File: src/rtl/autoidx_seq_if.sv
// Memory bus between the auto-index sequencer (master) and the bus arbiter
// (slave). Single request/acknowledge access with a write-enable qualifier.
interface autoidx_seq_if;
   logic        mem_req;
   logic        mem_we;
   logic [15:0] mem_addr;
   logic [15:0] mem_wdata;
   logic [15:0] mem_rdata;
   logic        mem_ack;

   modport master (
      output mem_req,
      output mem_we,
      output mem_addr,
      output mem_wdata,
      input  mem_rdata,
      input  mem_ack
   );

   modport slave (
      input  mem_req,
      input  mem_we,
      input  mem_addr,
      input  mem_wdata,
      output mem_rdata,
      output mem_ack
   );
endinterface

File: src/rtl/autoidx_seq.sv
// Auto-index sequencer. On an accepted start it reads the pointer word at
// {6'b0, ir}, writes back the incremented/decremented pointer and reports the
// effective address with a one-cycle done pulse. Mode 00 bypasses the bus.
// Each bus access is abandoned after TIMEOUT unacknowledged wait cycles
// (TIMEOUT = 0 waits forever); the abandoned sequence ends with done + err.
// Optional feature macro: AUTOIDX_WRAP_EN -- when defined, wrap pulses in the
// done cycle if the pointer update crossed 16'hFFFF <-> 16'h0000.
module autoidx_seq #(
   parameter int unsigned TIMEOUT = 255
) (
   input  logic        clk,
   input  logic        reset,
   input  logic        start,
   input  logic [9:0]  ir,
   input  logic [1:0]  idx,
   output logic        busy,
   output logic        done,
   output logic        err,
   output logic [15:0] ea,
   output logic        wrap,
   autoidx_seq_if.master bus
);

   localparam int CW = (TIMEOUT < 2) ? 1 : $clog2(TIMEOUT + 1);

   typedef enum logic [1:0] {IDLE, READ, WRITE, DONE} state_t;

   state_t        state;
   logic [1:0]    idx_reg;
   logic [CW-1:0] cnt;
   logic [15:0]   ea_pend;
   logic [15:0]   upd_val;
   logic [15:0]   ea_val;
   logic          tmo;

   // Wait budget exhausted for the current access (never when TIMEOUT = 0).
   assign tmo = (TIMEOUT != 0) && (cnt == CW'(TIMEOUT));

   // Updated pointer and effective address derived from the word being read.
   always_comb begin
      upd_val = bus.mem_rdata + 16'd1;
      ea_val  = bus.mem_rdata;
      case (idx_reg)
         2'b10: begin
            upd_val = bus.mem_rdata - 16'd1;
            ea_val  = bus.mem_rdata - 16'd1;
         end
         2'b11: begin
            upd_val = bus.mem_rdata + 16'd1;
            ea_val  = bus.mem_rdata + 16'd1;
         end
         default: begin
            upd_val = bus.mem_rdata + 16'd1;
            ea_val  = bus.mem_rdata;
         end
      endcase
   end

`ifdef AUTOIDX_WRAP_EN
   logic wrap_val;
   logic wrap_pend;
   logic wrap_q;

   assign wrap = wrap_q;

   // Boundary crossing: decrement from 0, or increment from all-ones.
   always_comb begin
      wrap_val = (idx_reg == 2'b10) ? (bus.mem_rdata == 16'h0000)
                                    : (bus.mem_rdata == 16'hFFFF);
   end
`else
   assign wrap = 1'b0;
`endif

   // Sequencer FSM; every output is registered and set on state entry.
   always_ff @(posedge clk or posedge reset) begin
      if (reset) begin
         state         <= IDLE;
         idx_reg       <= 2'b00;
         cnt           <= '0;
         ea_pend       <= 16'h0000;
         busy          <= 1'b0;
         done          <= 1'b0;
         err           <= 1'b0;
         ea            <= 16'h0000;
         bus.mem_req   <= 1'b0;
         bus.mem_we    <= 1'b0;
         bus.mem_addr  <= 16'h0000;
         bus.mem_wdata <= 16'h0000;
`ifdef AUTOIDX_WRAP_EN
         wrap_pend     <= 1'b0;
         wrap_q        <= 1'b0;
`endif
      end else begin
         done <= 1'b0;
         err  <= 1'b0;
`ifdef AUTOIDX_WRAP_EN
         wrap_q <= 1'b0;
`endif
         case (state)
            IDLE: begin
               if (start) begin
                  idx_reg      <= idx;
                  bus.mem_addr <= {6'b0, ir};
                  busy         <= 1'b1;
                  if (idx == 2'b00) begin
                     // No pointer update: the operand field is the address.
                     ea    <= {6'b0, ir};
                     done  <= 1'b1;
                     state <= DONE;
                  end else begin
                     bus.mem_req <= 1'b1;
                     bus.mem_we  <= 1'b0;
                     cnt         <= '0;
                     state       <= READ;
                  end
               end
            end
            READ: begin
               if (bus.mem_ack) begin
                  // Keep mem_req high; only the direction flips for the write.
                  bus.mem_wdata <= upd_val;
                  ea_pend       <= ea_val;
`ifdef AUTOIDX_WRAP_EN
                  wrap_pend     <= wrap_val;
`endif
                  bus.mem_we    <= 1'b1;
                  cnt           <= '0;
                  state         <= WRITE;
               end else if (tmo) begin
                  bus.mem_req <= 1'b0;
                  done        <= 1'b1;
                  err         <= 1'b1;
                  state       <= DONE;
               end else begin
                  cnt <= cnt + CW'(1);
               end
            end
            WRITE: begin
               if (bus.mem_ack) begin
                  bus.mem_req <= 1'b0;
                  bus.mem_we  <= 1'b0;
                  ea          <= ea_pend;
                  done        <= 1'b1;
`ifdef AUTOIDX_WRAP_EN
                  wrap_q      <= wrap_pend;
`endif
                  state       <= DONE;
               end else if (tmo) begin
                  // Unconfirmed write: leave ea at its previous value.
                  bus.mem_req <= 1'b0;
                  bus.mem_we  <= 1'b0;
                  done        <= 1'b1;
                  err         <= 1'b1;
                  state       <= DONE;
               end else begin
                  cnt <= cnt + CW'(1);
               end
            end
            DONE: begin
               busy  <= 1'b0;
               state <= IDLE;
            end
            default: begin
               busy        <= 1'b0;
               bus.mem_req <= 1'b0;
               bus.mem_we  <= 1'b0;
               state       <= IDLE;
            end
         endcase
      end
   end

endmodule

File: src/flat_wrapper.sv
// flat-port wrapper written by rule: the top's interface ports become plain ports
module autoidx_seq_flat 
#(
   parameter int unsigned TIMEOUT = 255
)
  (clk, reset, start, ir, idx, busy, done, err, ea, wrap, bus_mem_req, bus_mem_we, bus_mem_addr, bus_mem_wdata, bus_mem_rdata, bus_mem_ack);
  autoidx_seq_if bus_i ();
  input  logic clk;
  input  logic reset;
  input  logic start;
  input  logic [9:0] ir;
  input  logic [1:0] idx;
  output logic busy;
  output logic done;
  output logic err;
  output logic [15:0] ea;
  output logic wrap;
  output wire logic [$bits(bus_i.mem_req)-1:0] bus_mem_req;
  output wire logic [$bits(bus_i.mem_we)-1:0] bus_mem_we;
  output wire logic [$bits(bus_i.mem_addr)-1:0] bus_mem_addr;
  output wire logic [$bits(bus_i.mem_wdata)-1:0] bus_mem_wdata;
  input wire logic [$bits(bus_i.mem_rdata)-1:0] bus_mem_rdata;
  input wire logic [$bits(bus_i.mem_ack)-1:0] bus_mem_ack;
  assign bus_mem_req = bus_i.mem_req;
  assign bus_mem_we = bus_i.mem_we;
  assign bus_mem_addr = bus_i.mem_addr;
  assign bus_mem_wdata = bus_i.mem_wdata;
  assign bus_i.mem_rdata = bus_mem_rdata;
  assign bus_i.mem_ack = bus_mem_ack;
  autoidx_seq #(.TIMEOUT(TIMEOUT)) u_core (.clk(clk), .reset(reset), .start(start), .ir(ir), .idx(idx), .busy(busy), .done(done), .err(err), .ea(ea), .wrap(wrap), .bus(bus_i));
endmodule
File: config.mk
export PLATFORM = asap7
export DESIGN_NAME = autoidx_seq_flat
export DESIGN_NICKNAME = d
export VERILOG_FILES = /design/src/rtl/autoidx_seq_if.sv /design/src/rtl/autoidx_seq.sv /design/src/flat_wrapper.sv
export SDC_FILE = /design/constraint.sdc
export NUM_CORES = 1
export LEC_CHECK = 0
export ABC_AREA = 1
export ABC_CLOCK_PERIOD_IN_PS = 640
export BUFFER_PORTS_ARGS = -buffer_cell BUFx2_ASAP7_75t_R
export CORE_UTILIZATION = 60
export CORNER = BC
export CTS_CLUSTER_SIZE = 24
export DETAILED_ROUTE_END_ITERATION = 7
export GPL_TIMING_DRIVEN = 0
export PLACE_DENSITY_LB_ADDON = 0.08
export SLEW_MARGIN = 20
export SYNTH_ARGS = -nofsm -noshare
export SYNTH_HDL_FRONTEND = slang
export SYNTH_SLANG_ARGS = --single-unit
File: constraint.sdc
# times in ps, capacitances in fF
create_clock -name clk -period 640 [get_ports clk]
set_clock_uncertainty 20 [all_clocks]
set_input_delay 0 -clock clk [delete_from_list [all_inputs] [get_ports clk]]
set_output_delay 0 -clock clk [all_outputs]
set_load 1 [all_outputs]
# Word level (Yosys, flattened, before mapping)
# Cells that the tools add are included.
# op_classes
eq_ne	14
n_addsub	3
n_reduce_logical	13
muxes	39
# ops
op	count
16-bit 2-to-1 mux	4
16-bit one-hot mux with 2 select lines	2
8-bit 2-to-1 mux	5
8-bit one-hot mux with 3 select lines	1
1-bit 2-to-1 mux	17
16-bit by 1-bit adder with 16-bit output (second input constant)	1
16-bit by 1-bit subtractor with 16-bit output (second input constant)	1
2-bit != test (second input constant)	6
4-bit AND reduction	3
2-bit 2-to-1 mux	5
1-bit one-hot mux with 3 select lines	3
8-bit by 1-bit adder with 8-bit output (second input constant)	1
2-bit equality test (second input constant)	4
8-bit equality test (second input constant)	1
2-bit one-hot mux with 4 select lines	1
2-bit AND reduction	3
5-bit AND reduction	1
2-bit zero test	2
2-bit nonzero test	2
3-bit by 2-bit != test with 1-bit output (second input constant)	1
3-bit nonzero test	1
2-bit by 1-bit equality test with 1-bit output (second input constant)	1
2-bit by 1-bit != test with 1-bit output (second input constant)	1
1-bit one-hot mux with 2 select lines	1
2-bit OR reduction	1
# word_totals
regBits	75
out_inout_bits	54
input_bits	32
elab_cells	81

# Longest topological paths before layout
# Gate-level depths: netlist of the first run.
# depth
ltp_word	4
depth_mapped	9

# Worst setup path after synthesis of the first run
# Ideal clock, no wire load.
# synth_timing
kind	reg-to-reg
start	register u_core.state[1]
end	register u_core.cnt[2]
required_time_ps	604.7
t_arrival_ps	182.0
setup_slack_ps	422.7
path_stages_with_launch	10
path_cell_list	DFFASRHQNx1 -> BUFx6f -> INVx5 -> BUFx12f -> OR4x2 -> NAND2x2 -> NOR2x2 -> INVx6 -> AOI21x1 -> OAI21x1
# synth_between
elab_chain_cells	3
word_cells_on_any_way	9
# synth_lines
item	line	text
start, declared	autoidx_seq.sv:28	state_t state;
start signal, assigned	autoidx_seq.sv:78	state <= IDLE;
start signal, assigned	autoidx_seq.sv:110	state <= DONE;
start signal, assigned	autoidx_seq.sv:115	state <= READ;
2-bit equality test (tied with other cells)	autoidx_seq.sv:100	case (state)
2-bit != test (no source line) / 3-bit nonzero test (equally long branches)	n/a	
4-bit AND reduction (no source line)	n/a	
end signal, assigned	autoidx_seq.sv:136	cnt <= cnt + CW'(1);
end signal, assigned	autoidx_seq.sv:157	cnt <= cnt + CW'(1);
end, declared	autoidx_seq.sv:30	logic [CW-1:0] cnt;
# Several ways; a longest one is shown, not always the timed one.
# A chain may end at the register's enable or synchronous reset.

# Worst setup path after layout of the first run
# layout_timing
start	register u_core.idx_reg[1]
end	register u_core.ea_pend[12]
# layout_between
elab_chain_cells	2
word_cells_on_any_way	3
# layout_lines
item	line	text
start, declared	autoidx_seq.sv:29	logic [1:0] idx_reg;
start signal, assigned	autoidx_seq.sv:103	idx_reg <= idx;
2-bit equality test	autoidx_seq.sv:43	case (idx_reg)
16-bit one-hot mux with 2 select lines (*)	autoidx_seq.sv:43	
end signal, assigned	autoidx_seq.sv:123	ea_pend <= ea_val;
end, declared	autoidx_seq.sv:31	logic [15:0] ea_pend;
# Mark *: on every way between the ends. The rest lies on a longest branch, timed or not.

==> metrics.cfg, run 1 <==
[outcome]
status=completed

[worst_setup_path]
crit_path_max_incr_delay_ps=41
crit_chain=BUFx3 -> NOR2x1 -> INVx1 -> BUFx3 -> AOI21x1 -> BUFx2 -> AOI21x1 -> BUFx2 -> AOI21x1 -> BUFx2
endpoint_kind=flip-flop
crit_arrival_ps=280
critPathKind=flip-flop to flip-flop
critPathRequiredTime_ps=656
reg2reg_depth=10
crit-reg2reg-launch=u_core.idx_reg[1]
critPathLaunchType=flip-flop
worst_path_max_delay_cell=DFFASRHQNx1
r2r_setup_slack_ps=376
worstPathMaxFanout=10
r2r-end=u_core.ea_pend[12]

[sta]
finalSetupViolCount=0
hold_ws_ps=0.6096
setup_slack_ps=376.2
post-route-min-period_ps=263.8
relSlewSlack=0.7947
finalCritPeriodShare=0.4122
setup_tns_ps=0
max_freq_ghz=3.791
worst_pin_slew_ps=65.69
slew_violations=0
rsz0062_at_grt=false
hold_viol=0

[yosys]
synth_top_area_share=0.3888
synthTopCellsByCount=91 x NOR2x1, 85 x INVx1, 75 x DFFASRHQNx1, 71 x NAND2x1, 47 x AO21x1
yosysWarningCount=1
synth_most_common_cell=NOR2x1
synth_area_leaders=DFFASRHQNx1 39%, NOR2x1 11%, NAND2x1 8.5%
syn_inst=574
ys.flop_type=DFFASRHQNx1
synth.cell_area_um2=73.13
synth_area_leader_cell=DFFASRHQNx1
avgSynthCellArea_um2=0.1274
ys_async_sr_fraction=1.000
synth.distinct_cells=33
ys_seq_area_frac=0.3888
synth-seq-cells=75

[layout]
syn2layout_area_growth_pct=33.57
final_nets=924
antennaDiodeCount=0
final_area_um2=97.69
multi_input_area_um2=37.22
sequential_cell_area_um2=28.43
drive_gt1_frac=0.3868
nFillCells=516
top_regs=u_core.bus.mem_wdata x16, u_core.ea x16, u_core.ea_pend x16

[cts]
post-cts-setup-buffer-count=0
cts_sinks=75
cts_made_buffers=9
cts-root-buf=BUFx4
cts_max_path_buffers=2
clk-insertion-delay-late_ps=48
cts_tree=built
cts-resized-gates=0
h-tree-depth=3
holdBufCountCts=159
path_clk_slew_ps=20

[global_route]
overflow=0
grt_pass1_wl_um=2778
grt_use_total=0.1280
grt_pass1_vias=5864
grt_start_max_net_pins=36

[floorplanning]
num_rows=40
die_w_um=13.04
io_pins=86
initial_core_util=0.6177
dieArea_um2=170.0
die_h_um=13.04
core_area_um2=118.4

[power_and_ir_drop]
power.density_nw_per_um2=10760
power.leakage_nw=49.57
vdd_drop_max_mv=5.768

[routing]
avgViaCountPerCell=6.136
dr_wl_m4_um=196
m2_length_um=538
wl_per_cell_um=1.731
routed-wl-m3_um=906
drt_first_pass_iters=3
drc=0
vias=5995
drt_wl_total_um=1691
drt_iter0_drc=117
ant_nets=0

[placement]
placed_area_um2=84.43
io_buffers=66
dp_hpwl_um=1116
dp_slack_ps=406.1
place_congestion=0.5324

[flow_run]
drv.max_cap_violation_count=0

[hold_path]
holdPathStages=6
holdCritStartpoint=bus_mem_rdata[4]
min_to=u_core.bus.mem_wdata[4]
hp-class=primary input to flip-flop

[critical path: cells and delay by family, from the launching register on]
kind	cells	cell delay, ps
buf+inv	6	126
flops	1	41
simple gates	1	32
compound gates	3	28
[how the worst max path moves through the flow]
stage                                  from  slack [ps]                  to
final                     u_core.idx_reg[1]         376  u_core.ea_pend[12]
after global routing      u_core.idx_reg[1]         370  u_core.ea_pend[12]
after detailed placement    u_core.state[0]         406   u_core.ea_pend[9]
after global placement      u_core.state[0]         406   u_core.ea_pend[9]
after CTS                 u_core.idx_reg[1]         380  u_core.ea_pend[12]
after floorplan             u_core.state[1]         423       u_core.cnt[2]
[metal layers]
metal,up-vias,global-route usage,part of all wire
M7,-,0,0
M3,413,0.2864,0.54
M2,3180,0.2752,0.32
M6,0,0,0
M4,62,0.02905,0.12
M1,2340,-,-
M5,0,0.03049,0.029
[cell type report]
cell class,count,share of cell area
Multi-Input combinational cell,368,0.3810
Clock buffer,11,0.01254
Clock inverter,5,0.004478
Timing Repair Buffer,227,0.1745
Tie cell,82,0.03672
Buffer,39,0.03358
Sequential cell,75,0.2910
Tap cell,80,0.02388
Inverter,90,0.04224
[logic make-up after synthesis]
group / synth area share
and+or+nand+nor: 0.2566
AOI/OAI and AO/OA: 0.2151
buffers and inverters: 0.1011
DFF: 0.3888
xor gates and xnor gates: 0.03728
other: 0.001196
[cells in the final DEF (no fill, tap or decap), drive strengths merged]
cell type and n:
NAND3 2, OAI21 11, OA21 6, AND4 1, XOR2 12, AOI22 20
AOI211 1, AND2 17, AND3 15, OR2 1, INV 95, DFFASRHQN 75
XNOR2 5, AO22 2, NAND2 73, OR4 3, AO21 58, NOR2 95
TIEHI 75, TIELO 7, OR3 1, AOI21 45, BUF 277
[report_power, final]
group | switching [mW] | total, mW | internal (mW)
Clock | 0.0676 | 0.119 | 0.0511
Sequential | 0.0529 | 0.334 | 0.282
Combinational | 0.312 | 0.598 | 0.285
[per-stage QoR]
step / power (mW) / util / std cells
5_1_grt: 1.086 / 0.8251 / 977
4_1_cts: 1.042 / 0.8251 / 977
2_1_floorplan: 0.7409 / - / 654
3_3_place_gp: 0.8452 / 0.7076 / 800
6_report: 1.051 / 0.8251 / 977
3_5_place_dp: 0.8505 / 0.7132 / 802
Note: power is estimated with default switching activity, not from simulation.
==> run 2: changes to the inputs <==
--- a/config.mk
+++ b/config.mk
@@ -6,9 +6,9 @@
 export NUM_CORES = 1
 export LEC_CHECK = 0
 export ABC_AREA = 1
-export ABC_CLOCK_PERIOD_IN_PS = 640
+export ABC_CLOCK_PERIOD_IN_PS = 214
 export BUFFER_PORTS_ARGS = -buffer_cell BUFx2_ASAP7_75t_R
-export CORE_UTILIZATION = 60
+export CORE_UTILIZATION = 53
 export CORNER = BC
 export CTS_CLUSTER_SIZE = 24
 export DETAILED_ROUTE_END_ITERATION = 7
==> constraint.sdc (replaced) <==
# times in ps, capacitances in fF
create_clock -name clk -period 214 [get_ports clk]
set_clock_uncertainty 20 [all_clocks]
set_input_delay 0 -clock clk [delete_from_list [all_inputs] [get_ports clk]]
set_output_delay 0 -clock clk [all_outputs]
set_load 1 [all_outputs]
==> metrics.cfg, run 2 (synthesized netlist as in run 1, its figures left out) <==
[routing]
drt_first_pass_iters=3
drt_wl_total_um=1691
drt_iter0_drc=75
ant_nets=0
drc=0
avgViaCountPerCell=6.083
vias=6010
wl_per_cell_um=1.712

[worst_setup_path]
crit-reg2reg-launch=u_core.state[0]
endpoint_kind=flip-flop
critPathKind=flip-flop to flip-flop
r2r_setup_slack_ps=4
crit_arrival_ps=225
critPathRequiredTime_ps=229
worstPathMaxFanout=10
reg2reg_depth=7
r2r-end=u_core.bus.mem_addr[6]
critPathLaunchType=flip-flop

[power_and_ir_drop]
power.density_nw_per_um2=31310
p_switching_mw=1.276
share_comb_of_total_power=0.558
p_total_mw=3.109
swShare=0.4104
power.leakage_nw=51.68
vdd_drop_max_mv=10.52
p_int_mw=1.833
clkPwrFrac=0.122
seq_power_share=0.319

[flow_run]
drv.max_cap_violation_count=0

[layout]
syn2layout_area_growth_pct=35.77
sequential_cell_area_um2=28.43
utilization=0.7298
multi_input_area_um2=37.59
drive_gt1_frac=0.3969
final_cell_mix=238 x BUFx2, 89 x NOR2x1, 83 x INVx1, 75 x DFFASRHQNx1, 75 x TIEHIx1
final_cells=988
final_area_um2=99.29
top_regs=u_core.bus.mem_wdata x16, u_core.ea x16, u_core.ea_pend x16
antennaDiodeCount=0
final_nets=929
nFillCells=732
final_common_cell=BUFx2

[global_route]
grt_pass1_wl_um=2718
grt_start_max_net_pins=35
grt_use_total=0.1114
grt_pass1_vias=5634
overflow=0

[outcome]
status=completed

[floorplanning]
io_pins=86
initial_core_util=0.5376
dieArea_um2=189.0
num_rows=43
die_h_um=13.75
core_area_um2=136.0
die_w_um=13.75

[sta]
worst_pin_slew_ps=53.64
finalSetupViolCount=0
slew_violations=0
post-route-min-period_ps=210.4
hold_viol=0
finalCritPeriodShare=0.9833
max_freq_ghz=4.752
hold_ws_ps=3.197
relSlewSlack=0.8324
rsz0062_at_grt=true

[cts]
h-tree-depth=3
cts_sinks=75
cts_max_path_buffers=2
path_clk_slew_ps=18
clk-insertion-delay-late_ps=49
cts-root-buf=BUFx4
cts_tree=built
cts_made_buffers=9

[hold_path]
holdCritStartpoint=bus_mem_rdata[14]
hp-class=primary input to flip-flop
holdPathStages=8
min_to=u_core.ea_pend[14]

[placement]
io_buffers=66
placed_area_um2=84.62
dp.cells=808
dp_hpwl_um=1151
place_congestion=0.5247

==> run 2: area by class of cell <==
cell class | instances | area share
timing repair buffer | 233 | 0.1802
sequential | 75 | 0.2863
buffer | 37 | 0.03275
clock buffer | 11 | 0.01395
tie | 82 | 0.03612
multi-input combinational | 368 | 0.3786
timing repair inverter | 1 | 0.0005874
inverter | 90 | 0.04214
clock inverter | 5 | 0.004112
tap | 86 | 0.02526
==> run 2: timing repair <==
item | 4_1_cts | 5_1_grt
pin swaps | 3 | 4
hold endpoints to repair | 150 | 0
gates resized for setup | 12 | 17
setup buffers | 9 | 5
setup endpoints to repair | 58 | 59
gates cloned | 2 | 1
hold buffers | 149 | 0
==> run 2: metal layers <==
| metal | track usage | share of wire | vias to the layer above | routed length, um |
|---|---|---|---|---|
| M3 | 0.2349 | 0.51 | 363 | 867 |
| M1 | - | - | 2350 | - |
| M4 | 0.02518 | 0.088 | 56 | 148 |
| M6 | 0 | 0 | 0 | 0 |
| M2 | 0.2470 | 0.37 | 3241 | 623 |
| M5 | 0.03541 | 0.030 | 0 | 51 |
| M7 | 0 | 0 | - | 0 |
==> run 2: how the worst max path moves through the flow <==
stage | from | to | cells after the start
4_1_cts | u_core.state[1] | u_core.cnt[2] | 10
5_1_grt | u_core.state[1] | u_core.cnt[1] | 10
3_3_place_gp | u_core.state[0] | u_core.ea_pend[9] | 7
2_1_floorplan | u_core.state[1] | u_core.cnt[2] | 9
3_5_place_dp | u_core.state[0] | u_core.ea_pend[9] | 7
6_report | u_core.state[0] | u_core.bus.mem_addr[6] | 7
==> run 2: worst max-delay path, stage by stage, from the launching register on <==
cell and delay [ps]:
DFFASRHQNx1 46, BUFx3 20, BUFx2 24, AND3x1 16, BUFx2 22, BUFx4f 24, NOR2x1 9, AO21x1 13
==> run 2: power by group through the flow <==
stage | Combinational (mW) | Sequential (mW) | Clock [mW]
after floorplan | 1.23 | 0.991 | 0
after global placement | 1.53 | 1.01 | 0
after detailed placement | 1.54 | 1.01 | 0
after CTS | 1.68 | 0.992 | 0.382
after global routing | 1.82 | 1.00 | 0.398
final | 1.74 | 0.992 | 0.381
==> run 2: metrics by stage <==
stage | TNS, ps | setup WS (ps)
after floorplan | -1.632 | -1.632
after global placement | -493.9 | -22.08
after detailed placement | -548.7 | -22.12
after CTS | 0 | 0.03582
after global routing | -1.444 | -1.096
final | 0 | 3.566
